## src/rtl/tmds_pkg.sv

```systemverilog
// Shared TMDS definitions: control tokens, align FSM states and the
// 10b->8b data decode used by the receive channel.
package tmds_pkg;

    localparam logic [9:0] TOK_C00 = 10'h354;
    localparam logic [9:0] TOK_C01 = 10'h0AB;
    localparam logic [9:0] TOK_C10 = 10'h154;
    localparam logic [9:0] TOK_C11 = 10'h2AB;

    typedef enum logic [1:0] {
        ST_SEARCH    = 2'd0,
        ST_SLIP_WAIT = 2'd1,
        ST_LOCKED    = 2'd2
    } align_state_e;

    function automatic logic is_ctrl_token(input logic [9:0] w);
        logic hit;
        case (w)
            TOK_C00, TOK_C01, TOK_C10, TOK_C11: hit = 1'b1;
            default:                            hit = 1'b0;
        endcase
        return hit;
    endfunction

    function automatic logic [1:0] token_to_ctrl(input logic [9:0] w);
        logic [1:0] c;
        case (w)
            TOK_C00: c = 2'b00;
            TOK_C01: c = 2'b01;
            TOK_C10: c = 2'b10;
            TOK_C11: c = 2'b11;
            default: c = 2'b00;
        endcase
        return c;
    endfunction

    function automatic logic [9:0] ctrl_to_token(input logic [1:0] c);
        logic [9:0] w;
        case (c)
            2'b00:   w = TOK_C00;
            2'b01:   w = TOK_C01;
            2'b10:   w = TOK_C10;
            2'b11:   w = TOK_C11;
            default: w = TOK_C00;
        endcase
        return w;
    endfunction

    // Undo the optional inversion (bit 9), then the XOR/XNOR chain (bit 8).
    function automatic logic [7:0] tmds_decode(input logic [9:0] w);
        logic [7:0] q;
        logic [7:0] d;
        q    = w[9] ? ~w[7:0] : w[7:0];
        d[0] = q[0];
        for (int i = 1; i < 8; i++) begin
            d[i] = w[8] ? (q[i] ^ q[i-1]) : ~(q[i] ^ q[i-1]);
        end
        return d;
    endfunction

endpackage

```

## src/rtl/tmds_word_align.sv

```systemverilog
// Word-alignment FSM for one TMDS channel: searches for a run of control
// tokens, bitslips the deserializer when none is found, and tracks lock.
module tmds_word_align
    import tmds_pkg::*;
#(
    parameter int CTRL_RUN      = 16,
    parameter int SEARCH_WINDOW = 2048,
    parameter int SLIP_SETTLE   = 4,
    parameter int LOSS_TIMEOUT  = 4096
) (
    input  logic       clk_i,
    input  logic       rst_ni,
    input  logic       ctrl_tok_i,
    output logic       bitslip_o,
    output logic       locked_o,
    output logic       lock_next_o,
    output logic [3:0] slip_count_o
);

    localparam int RUN_W = (CTRL_RUN > 1)      ? $clog2(CTRL_RUN)      : 1;
    localparam int WIN_W = (SEARCH_WINDOW > 1) ? $clog2(SEARCH_WINDOW) : 1;
    localparam int SET_W = (SLIP_SETTLE > 1)   ? $clog2(SLIP_SETTLE)   : 1;
    localparam int SIL_W = (LOSS_TIMEOUT > 1)  ? $clog2(LOSS_TIMEOUT)  : 1;

    localparam logic [RUN_W-1:0] RUN_LAST = RUN_W'(CTRL_RUN - 1);
    localparam logic [WIN_W-1:0] WIN_LAST = WIN_W'(SEARCH_WINDOW - 1);
    localparam logic [SET_W-1:0] SET_LAST = SET_W'(SLIP_SETTLE - 1);
    localparam logic [SIL_W-1:0] SIL_LAST = SIL_W'(LOSS_TIMEOUT - 1);
    localparam logic [RUN_W-1:0] RUN_ONE  = RUN_W'(1);
    localparam logic [WIN_W-1:0] WIN_ONE  = WIN_W'(1);
    localparam logic [SET_W-1:0] SET_ONE  = SET_W'(1);
    localparam logic [SIL_W-1:0] SIL_ONE  = SIL_W'(1);

    align_state_e     state_q, state_d;
    logic [RUN_W-1:0] run_q, run_d;
    logic [WIN_W-1:0] win_q, win_d;
    logic [SET_W-1:0] settle_q, settle_d;
    logic [SIL_W-1:0] sil_q, sil_d;
    logic             bitslip_q, bitslip_d;
    logic             locked_q, locked_d;
    logic [3:0]       slip_cnt_q, slip_cnt_d;

    // Next-state logic: a completed token run beats an expiring window.
    always_comb begin
        state_d    = state_q;
        run_d      = run_q;
        win_d      = win_q;
        settle_d   = settle_q;
        sil_d      = sil_q;
        bitslip_d  = 1'b0;
        locked_d   = locked_q;
        slip_cnt_d = slip_cnt_q;
        case (state_q)
            ST_SEARCH: begin
                run_d = ctrl_tok_i ? (run_q + RUN_ONE) : {RUN_W{1'b0}};
                win_d = win_q + WIN_ONE;
                if (ctrl_tok_i && (run_q == RUN_LAST)) begin
                    state_d  = ST_LOCKED;
                    locked_d = 1'b1;
                    run_d    = {RUN_W{1'b0}};
                    win_d    = {WIN_W{1'b0}};
                    sil_d    = {SIL_W{1'b0}};
                end else if (win_q == WIN_LAST) begin
                    state_d    = ST_SLIP_WAIT;
                    bitslip_d  = 1'b1;
                    slip_cnt_d = (slip_cnt_q == 4'd9) ? 4'd0 : (slip_cnt_q + 4'd1);
                    settle_d   = {SET_W{1'b0}};
                end else begin
                    state_d = ST_SEARCH;
                end
            end
            ST_SLIP_WAIT: begin
                settle_d = settle_q + SET_ONE;
                if (settle_q == SET_LAST) begin
                    state_d  = ST_SEARCH;
                    run_d    = {RUN_W{1'b0}};
                    win_d    = {WIN_W{1'b0}};
                    settle_d = {SET_W{1'b0}};
                end else begin
                    state_d = ST_SLIP_WAIT;
                end
            end
            ST_LOCKED: begin
                if (ctrl_tok_i) begin
                    sil_d = {SIL_W{1'b0}};
                end else if (sil_q == SIL_LAST) begin
                    state_d    = ST_SEARCH;
                    locked_d   = 1'b0;
                    slip_cnt_d = 4'd0;
                    run_d      = {RUN_W{1'b0}};
                    win_d      = {WIN_W{1'b0}};
                    sil_d      = {SIL_W{1'b0}};
                end else begin
                    sil_d = sil_q + SIL_ONE;
                end
            end
            default: begin
                state_d  = ST_SEARCH;
                locked_d = 1'b0;
                run_d    = {RUN_W{1'b0}};
                win_d    = {WIN_W{1'b0}};
            end
        endcase
    end

    // State and counter registers.
    always_ff @(posedge clk_i) begin
        if (!rst_ni) begin
            state_q    <= ST_SEARCH;
            run_q      <= {RUN_W{1'b0}};
            win_q      <= {WIN_W{1'b0}};
            settle_q   <= {SET_W{1'b0}};
            sil_q      <= {SIL_W{1'b0}};
            bitslip_q  <= 1'b0;
            locked_q   <= 1'b0;
            slip_cnt_q <= 4'd0;
        end else begin
            state_q    <= state_d;
            run_q      <= run_d;
            win_q      <= win_d;
            settle_q   <= settle_d;
            sil_q      <= sil_d;
            bitslip_q  <= bitslip_d;
            locked_q   <= locked_d;
            slip_cnt_q <= slip_cnt_d;
        end
    end

    assign bitslip_o    = bitslip_q;
    assign locked_o     = locked_q;
    assign lock_next_o  = locked_d;
    assign slip_count_o = slip_cnt_q;

endmodule

```

## src/rtl/tmds_rx_decoder.sv

```systemverilog
// TMDS receive channel: word alignment plus registered 10b->8b decode of
// pixel data and control tokens.
module tmds_rx_decoder
    import tmds_pkg::*;
#(
    parameter int CTRL_RUN      = 16,
    parameter int SEARCH_WINDOW = 2048,
    parameter int SLIP_SETTLE   = 4,
    parameter int LOSS_TIMEOUT  = 4096
) (
    input  logic       pixel_clk,
    input  logic       rst,
    input  logic [9:0] din,
    output logic       bitslip,
    output logic       locked,
    output logic [3:0] slip_count,
    output logic       valid,
    output logic       de,
    output logic [7:0] dout,
    output logic [1:0] ctrl
);

    logic       ctrl_tok_s;
    logic [1:0] tok_ctrl_s;
    logic [7:0] data_s;
    logic       lock_next_s;

    logic       valid_q, valid_d;
    logic       de_q, de_d;
    logic [7:0] dout_q, dout_d;
    logic [1:0] ctrl_q, ctrl_d;

    assign ctrl_tok_s = is_ctrl_token(din);
    assign tok_ctrl_s = token_to_ctrl(din);
    assign data_s     = tmds_decode(din);

    tmds_word_align #(
        .CTRL_RUN      (CTRL_RUN),
        .SEARCH_WINDOW (SEARCH_WINDOW),
        .SLIP_SETTLE   (SLIP_SETTLE),
        .LOSS_TIMEOUT  (LOSS_TIMEOUT)
    ) u_align (
        .clk_i        (pixel_clk),
        .rst_ni       (rst),
        .ctrl_tok_i   (ctrl_tok_s),
        .bitslip_o    (bitslip),
        .locked_o     (locked),
        .lock_next_o  (lock_next_s),
        .slip_count_o (slip_count)
    );

    // Output qualifiers follow the next lock state so valid tracks locked.
    always_comb begin
        valid_d = lock_next_s;
        de_d    = 1'b0;
        dout_d  = 8'h00;
        ctrl_d  = ctrl_q;
        if (lock_next_s) begin
            if (ctrl_tok_s) begin
                ctrl_d = tok_ctrl_s;
            end else begin
                de_d   = 1'b1;
                dout_d = data_s;
            end
        end else begin
            ctrl_d = ctrl_q;
        end
    end

    // Output registers.
    always_ff @(posedge pixel_clk) begin
        if (!rst) begin
            valid_q <= 1'b0;
            de_q    <= 1'b0;
            dout_q  <= 8'h00;
            ctrl_q  <= 2'b00;
        end else begin
            valid_q <= valid_d;
            de_q    <= de_d;
            dout_q  <= dout_d;
            ctrl_q  <= ctrl_d;
        end
    end

    assign valid = valid_q;
    assign de    = de_q;
    assign dout  = dout_q;
    assign ctrl  = ctrl_q;

endmodule

```

## config.mk

```make
export PLATFORM = ihp-sg13g2
export DESIGN_NAME = tmds_rx_decoder
export DESIGN_NICKNAME = d
export VERILOG_FILES = /design/src/rtl/tmds_pkg.sv /design/src/rtl/tmds_word_align.sv /design/src/rtl/tmds_rx_decoder.sv
export SDC_FILE = /design/constraint.sdc
export NUM_CORES = 1
export LEC_CHECK = 0
export BUFFER_PORTS_ARGS = -buffer_cell sg13g2_buf_1
export CAP_MARGIN = 20
export CORE_UTILIZATION = 37
export CTS_BUF_LIST = sg13g2_buf_4
export DETAILED_ROUTE_END_ITERATION = 6
export PLACE_DENSITY_LB_ADDON = 0.3
export SLEW_MARGIN = 30
export SYNTH_ARGS = -nofsm -noshare
export SYNTH_HDL_FRONTEND = slang
export SYNTH_SLANG_ARGS = --single-unit
```

## constraint.sdc

```tcl
create_clock -name pixel_clk -period 1.4 [get_ports pixel_clk]
set_input_delay 0.14 -clock pixel_clk [delete_from_list [all_inputs] [get_ports pixel_clk]]
set_output_delay 0.14 -clock pixel_clk [all_outputs]
set_load 0.03 [all_outputs]
```

==> impl_metrics.ini, run 1 <==
[detailed_routing]
first_iter_violations = 132
firstDrtPassIters = 4
drc = 0
viasPerCell = 5.53
vias = 2494
routedWlPerCell_um = 19.3
finalWirelength_um = 8720
detail-route-antenna-nets = 0

[sta]
period_needed_ps = 1290
finalClockSkew_ps = 6.94
fmax_ghz = 0.775
slew_headroom = 0.904
drv_slew = 0
layout_setup_ws_ps = 109
hold_viol_final = 0
worst_slew_pin_slew_ps = 241
drv_fanout = 0
setup_violations = 0
min_period_over_period = 0.922

[critical_path]
crit_cells = 8
crit_arrival_ps = 1410
crit_buf_inv = 2
worst_setup_path_start_kind = register
cp.required_ps = 1520
ff2ff_setup_slack_ps = 110
crit_type = register to register
path_max_fanout = 5
crit_family = simple AND/OR/NAND/NOR gates
path_cells = nand4_1 > buf_2 > nor4_2 > buf_1 > nand2b_1 > a221oi_1 > a21oi_1 > nor2_1
end_kind = register
cpPeakStageDelay_ps = 240
slowest_stage = dfrbpq_1
reg2regPathDepth = 8

[clock_network]
cts_buffer_depth = 2
cts_tree = built
hold_buffers = 0
clk_latency_ps = 240
root_buffer = buf_4
cts_made_buffers = 9
clkTransAtPathRegs_ps = 50
cts.sinks = 48
cts_max_level = 3

[yosys]
synth.top_cell.area_share = 0.459
synth.top_cells.by_count = dfrbpq_1, o21ai_1, nand2_1, inv_1, nor2_1
yosysSeqAreaShare = 0.459
synthFlopType = dfrbpq_1
avgSynthCellArea_um2 = 15.4
syn-cell-area_um2 = 5130
ys_ff_latch = 48
synth.most_common_cell = dfrbpq_1
yosys-top-cells-area = dfrbpq_1, o21ai_1, nand2_1
synth.largest_area_cell = dfrbpq_1
ys_types = 33
yosysWarnings = 1
postSynthCellCount = 333

[run]
drv_cap = 0

[layout]
final_cells = 451
layout.area.seq_um2 = 2350
multi_input_area_um2 = 2410
syn_to_final_growth_pct = 16.3
drive_above_1_share = 0.0510
antenna_cells = 0
utilization = 0.449
fillers = 835
final_area_um2 = 5960
finalNetCount = 465

[global_routing]
grt_max_degree = 9
antenna_found_initial = 0
grt_pass1_wl_um = 14500
overflow = 0
grt_pass1_vias = 2520
grt_util_all_layers = 0.0535

[hold_path]
hold_depth = 3
hp-class = input pin to register

[floorplanning]
rows = 30
num_tap_cells = 0
core_um2 = 13300
dieHeight_um = 153
die_w_um = 153
die_area_um2 = 23300
ios = 30
start_util = 0.386

[placed_design]
post_dp_cell_area_um2 = 5790
finalWeightedCongestion = 0.447
hpwl_um = 6850
post-place-cells = 437
dp_slack_ps = 24.6
portBuffers = 29

[power_and_ir_drop]
total_power_mw = 2.62
vdd_ir_drop_max_mv = 7.09
p_leak_nw = 474
power_density_nw_per_um2 = 440

[run_status]
status = finished clean
[kinds of logic after synthesis]
| group | count (synthesis) | synth area share |
|---|---|---|
| compound gates | 91 | 0.182 |
| xor+xnor | 16 | 0.0453 |
| buf+inv | 40 | 0.0690 |
| flops | 48 | 0.459 |
| mux | 1 | 0.00354 |
| other cells | 1 | 0.00142 |
| simple gates | 136 | 0.240 |
[routing by layer]
layer	routed length, um	global-route usage
Metal5	1	0
Metal4	100	0
Metal3	3670	0.0816
Metal2	4950	0.140
[power by group]
part,internal [mW],switching [mW]
Combinational,0.0616,0.114
Clock,0.237,0.308
Sequential,1.89,0.0126
[registers in the layout, summed over array words and instances (netlist names), 2 cells and up]
signal                flops
dout                      8
u_align.run_q             4
u_align.settle_q          2
u_align.slip_count_o      4
ctrl                      2
u_align.sil_q            12
u_align.win_q            11
u_align.state_q           2
[per-stage QoR]
| step | hold slack (ps) | TNS, ps |
|---|---|---|
| 3_5_place_dp | 288 | 0 |
| 5_1_grt | 117 | -43.4 |
| 4_1_cts | 119 | 0 |
| 6_report | 129 | 0 |
| 3_3_place_gp | 278 | 0 |
| 2_1_floorplan | 254 | 0 |
[cells in the final DEF (no fill, tap or decap), types with 14 or more instances in the layout]
cell type,n
dfrbpq_1,48
buf_1,70
xnor2_1,14
o21ai_1,42
nand2_1,37
nand3_1,14
tiehi,48
a21oi_1,22
inv_1,26
nor2_1,25
[worst register-to-register path: cells and delay by family, from the launching register on]
family                 cells  stage delay [ps]
DFF                        1              240
buffers and inverters      2              270
and+or+nand+nor            4              430
AOI/OAI and AO/OA          2              230
[path summary, 6_finish.rpt]
check                                      start           endpoint
worst min register to register           ctrl[1]            ctrl[1]
worst max register to register  u_align.win_q[1]  u_align.win_q[10]
worst min-delay path                      din[7]            dout[7]
worst max-delay path            u_align.win_q[1]  u_align.win_q[10]
[repair_timing]
action	4_1_cts	5_1_grt
gates resized for setup	0	2
endpoints found under the setup margin	0	12
setup buffers	0	5
[final cells by class]
type,count,share of cell area
clock buffer,9,0.0219
inverter,26,0.0237
multi-input combinational,244,0.405
sequential,48,0.394
tie,48,0.0584
timing repair buffer,76,0.0967
Power figures use the tool's default switching activity.
==> run 2: changes to the inputs <==
clock period = 1.5 ns   (was 1.4 ns; I/O delays follow)
==> impl_metrics.ini, run 2 (synthesis results as in run 1) <==
[floorplanning]
dieHeight_um = 153
rows = 30
die_w_um = 153
start_util = 0.386
die_area_um2 = 23300
num_tap_cells = 0
core_um2 = 13300
ios = 30

[clock_network]
root_buffer = buf_4
clkTransAtPathRegs_ps = 50
cts_setup_buffers = 0
cts_made_buffers = 9
clk_latency_ps = 230
cts_buffer_depth = 2
hold_buffers = 0
cts-resized-gates = 0
cts.sinks = 48
cts_max_level = 3
cts_tree = built

[layout]
drive_above_1_share = 0.0465
multi_input_area_um2 = 2410
fillers = 848
layout.area.seq_um2 = 2350
final_common_cell = buf_1
antenna_cells = 0
finalNetCount = 444
final_cell_mix = buf_1, dfrbpq_1, tiehi
top_register = u_align.sil_q
syn_to_final_growth_pct = 13.2
largest_register_ffs = 12

[sta]
hold_viol_final = 0
min_period_over_period = 0.936
setup_violations = 0
fmax_ghz = 0.712
drv_slew = 0
drv_fanout = 0
worst_slew_pin_slew_ps = 280
fin_tns_setup_ps = 0
finalClockSkew_ps = 4.73
period_needed_ps = 1400
slew_headroom = 0.888

[placed_design]
finalWeightedCongestion = 0.448
portBuffers = 29
hpwl_um = 6660

[power_and_ir_drop]
power.switching_uw = 390
seqPwrFrac = 0.731
power_density_nw_per_um2 = 419
pwr-share-clk = 0.204
p_sw_frac = 0.160
vdd_ir_drop_max_mv = 11.1
total_power_mw = 2.43
pwr-share-comb = 0.065
p_int_mw = 2.04
p_leak_nw = 479

[critical_path]
crit_arrival_ps = 1520
ff2ff_setup_slack_ps = 100
path_max_fanout = 8
reg2regPathDepth = 8
crit_type = register to register
end_kind = register
r2r_end = u_align.win_q[8]
worstReg2RegStart = u_align.sil_q[2]
worst_setup_path_start_kind = register
cp.required_ps = 1610

[global_routing]
overflow = 0
grt_pass1_wl_um = 13900
antenna_found_initial = 0
grt_util_all_layers = 0.0511
grt_max_degree = 9
grt_pass1_vias = 2400

[detailed_routing]
detail-route-antenna-nets = 0
drc = 0
finalWirelength_um = 8340
routedWlPerCell_um = 19.4
firstDrtPassIters = 4
first_iter_violations = 129
vias = 2414
viasPerCell = 5.61

[hold_path]
min_from = din[7]
hold_depth = 3
min_to = dout[7]
hp-class = input pin to register

[run]
drv_cap = 0

[run_status]
status = finished clean
[run 2: power by group through the flow]
stage / registers [mW] / clock network (mW) / logic, mW
2_1_floorplan: 1.82 / 0 / 0.0966
3_3_place_gp: 1.80 / 0 / 0.158
3_5_place_dp: 1.80 / 0 / 0.159
4_1_cts: 1.78 / 0.524 / 0.160
5_1_grt: 1.78 / 0.574 / 0.179
6_report: 1.78 / 0.495 / 0.159
[run 2: metrics by stage]
stage	worst slack, ps	area (um^2)	util	std cells	hold slack (ps)
floorplan	307	5470	-	380	264
global placement	70.0	5670	0.427	420	279
detailed placement	79.4	5670	0.427	420	279
CTS	61.2	5800	0.437	429	120
global route	-7.66	5810	0.437	430	118
finish	95.4	5810	0.437	430	135
[run 2: routing by layer]
| metal | GRT usage | routed length, um | vias up | share of wire |
|---|---|---|---|---|
| Metal3 | 0.0791 | 3530 | 28 | 0.42 |
| Metal1 | - | - | 1339 | - |
| Metal2 | 0.132 | 4690 | 1047 | 0.56 |
| Metal5 | 0 | 0 | - | 0 |
| Metal4 | 0 | 123 | 0 | 0.015 |
[run 2: how the worst max path moves through the flow]
stage	from	end	slack, ps	cells past startpoint
3_5_place_dp	u_align.sil_q[2]	u_align.win_q[8]	80	8
2_1_floorplan	u_align.sil_q[0]	u_align.win_q[5]	310	8
4_1_cts	u_align.sil_q[2]	u_align.win_q[8]	60	8
6_report	u_align.sil_q[2]	u_align.win_q[8]	100	8
5_1_grt	u_align.sil_q[2]	u_align.win_q[8]	-8	8
3_3_place_gp	u_align.sil_q[6]	u_align.win_q[8]	70	8
[run 2: final cells by class]
cell class | instances | share of cell area
clock buffers | 9 | 0.0225
inverters | 26 | 0.0244
multi-input cells | 244 | 0.416
flip-flops and latches | 48 | 0.405
tie cells | 48 | 0.0600
repair buffers | 55 | 0.0722
[run 2: worst max-delay path: stages (launching register included)]
cell and delay (ps):
dfrbpq_1 230, and4_1 190, nand4_1 190, a221oi_1 220, o21ai_1 130, buf_8 110
buf_1 80, a21oi_1 80, o21ai_1 60
==> run 3: changes to the inputs <==
ABC_AREA = 1   (was unset)
==> impl_metrics.ini, run 3 <==
[yosys]
postSynthCellCount = 317
yosys-top-cells-area = dfrbpq_1, nand2_1, a21oi_1
synthFlopType = dfrbpq_1
syn-cell-area_um2 = 4660
ys_types = 26
synth.top_cell.area_share = 0.505
yosysWarnings = 1
synth.top_cells.by_count = dfrbpq_1, nand2_1, inv_1, a21oi_1, nor2_1
ys_ff_latch = 48
yosysSeqAreaShare = 0.505
synth.largest_area_cell = dfrbpq_1
avgSynthCellArea_um2 = 14.7

[placed_design]
hpwl_um = 5870
portBuffers = 29
post-place-cells = 422
finalWeightedCongestion = 0.436

[floorplanning]
dieHeight_um = 147
core_um2 = 12300
ios = 30
rows = 29
num_tap_cells = 0
start_util = 0.380
die_w_um = 147
die_area_um2 = 21700

[hold_path]
hp-class = input pin to register

[layout]
antenna_cells = 0
final_cell_mix = buf_1, tiehi, dfrbpq_1
syn_to_final_growth_pct = 23.5
fillers = 770
drive_above_1_share = 0.105
top_register = u_align.sil_q
utilization = 0.469
finalNetCount = 453
final_cells = 439
largest_register_ffs = 12
final_common_cell = buf_1

[critical_path]
cp.required_ps = 1610
end_kind = register
slowest_stage = dfrbpq_2
crit_type = register to register
path_cells = nand3_1 > nor3_2 > nand4_1 > nor3_2 > nand4_1 > nand2_2 > nand2_2 > buf_4 > buf_8 > nand2_1 > a21oi_1
cpPeakStageDelay_ps = 200
crit_arrival_ps = 1610
path_max_fanout = 4
worst_setup_path_start_kind = register

[sta]
fmax_ghz = 0.667
hold_slack_ps = 154
hold_viol_final = 0
worst_slew_pin_slew_ps = 201
min_period_over_period = 1.00
drv_slew = 0
drv_fanout = 0
period_needed_ps = 1500
slew_headroom = 0.920
rsz0062_at_grt = true
setup_violations = 0
finalClockSkew_ps = 2.98

[global_routing]
overflow = 0
grt_pass1_vias = 2298
grt_max_degree = 9
grt_util_all_layers = 0.0505
antenna_found_initial = 0
grt_pass1_wl_um = 12600

[detailed_routing]
drc = 0
detail-route-antenna-nets = 0
first_iter_violations = 97
firstDrtPassIters = 4
vias = 2200
finalWirelength_um = 7530
routedWlPerCell_um = 17.2
viasPerCell = 5.01

[clock_network]
cts_buffer_depth = 2
hold_buffers = 0
cts_tree = built
clkTransAtPathRegs_ps = 40
cts_made_buffers = 9
root_buffer = buf_4
cts.sinks = 48
cts_max_level = 3
clk_latency_ps = 230

[power_and_ir_drop]
power_density_nw_per_um2 = 401
vdd_ir_drop_max_mv = 7.22
p_leak_nw = 419

[run]
drv_cap = 0

[run_status]
status = finished clean
## run 3: power breakdown
group,internal [mW],switching [mW]
clock,0.220,0.265
combinational,0.0295,0.0557
sequential,1.73,0.00284
## run 3: final timing paths
check / startpoint / end / slack (ps) / depth (start not counted)
worst max register to register: u_align.sil_q[1] / u_align.win_q[2] / 0.4 / 11
worst min-delay path: din[6] / dout[6] / 150 / 3
worst max-delay path: u_align.sil_q[1] / u_align.win_q[2] / 0.4 / 11
worst min register to register: u_align.sil_q[7] / u_align.sil_q[7] / 300 / 2
## run 3: routing by layer
| metal | vias to the layer above | wire [um] | global-route usage |
|---|---|---|---|
| Metal1 | 1277 | - | - |
| Metal2 | 900 | 4480 | 0.133 |
| Metal5 | - | 0 | 0 |
| Metal4 | 0 | 109 | 0 |
| Metal3 | 23 | 2940 | 0.0758 |
## run 3: cell families (layout without fill, tap and decap cells)
family | count (synthesis) | after routing | synth area share
other | 1 | 48 | 0.00156
AND/OR/NAND/NOR | 152 | 152 | 0.276
flip-flops | 48 | 48 | 0.505
XOR/XNOR | 14 | 14 | 0.0436
AO/OA/AOI/OAI | 52 | 52 | 0.108
buffers and inverters | 50 | 125 | 0.0662
## run 3: area by class of cell
type                       instances  area (um^2)  area share
sequential                        48         2360       0.410
multi-input combinational        218         2060       0.358
timing repair buffer              77          635       0.110
tie                               48          348      0.0606
inverter                          39          216      0.0376
clock buffer                       9          131      0.0227
## run 3: critical path, delay by kind of cell (launching register included)
family          cells  cell delay (ps)
compound gates      1               60
buf+inv             2              180
simple gates        8              920
flops               1              200
## run 3: through the flow
stage	cell area (um^2)	worst slack [ps]	TNS [ps]	power [mW]
final	5750	0.434	0	2.31
after CTS	5550	6.64	0	2.33
after floorplan	5000	46.3	0	1.81
after global routing	5750	-162	-3920	2.38
after global placement	5420	2.24	0	1.84
after detailed placement	5420	-35.3	-121	1.84
## run 3: what timing repair did
item | CTS | global route
endpoints found under the setup margin | 4 | 46
resized for setup | 2 | 26
hold endpoints to repair | 0 | 0
setup buffers | 0 | 8
pin swaps | 0 | 7
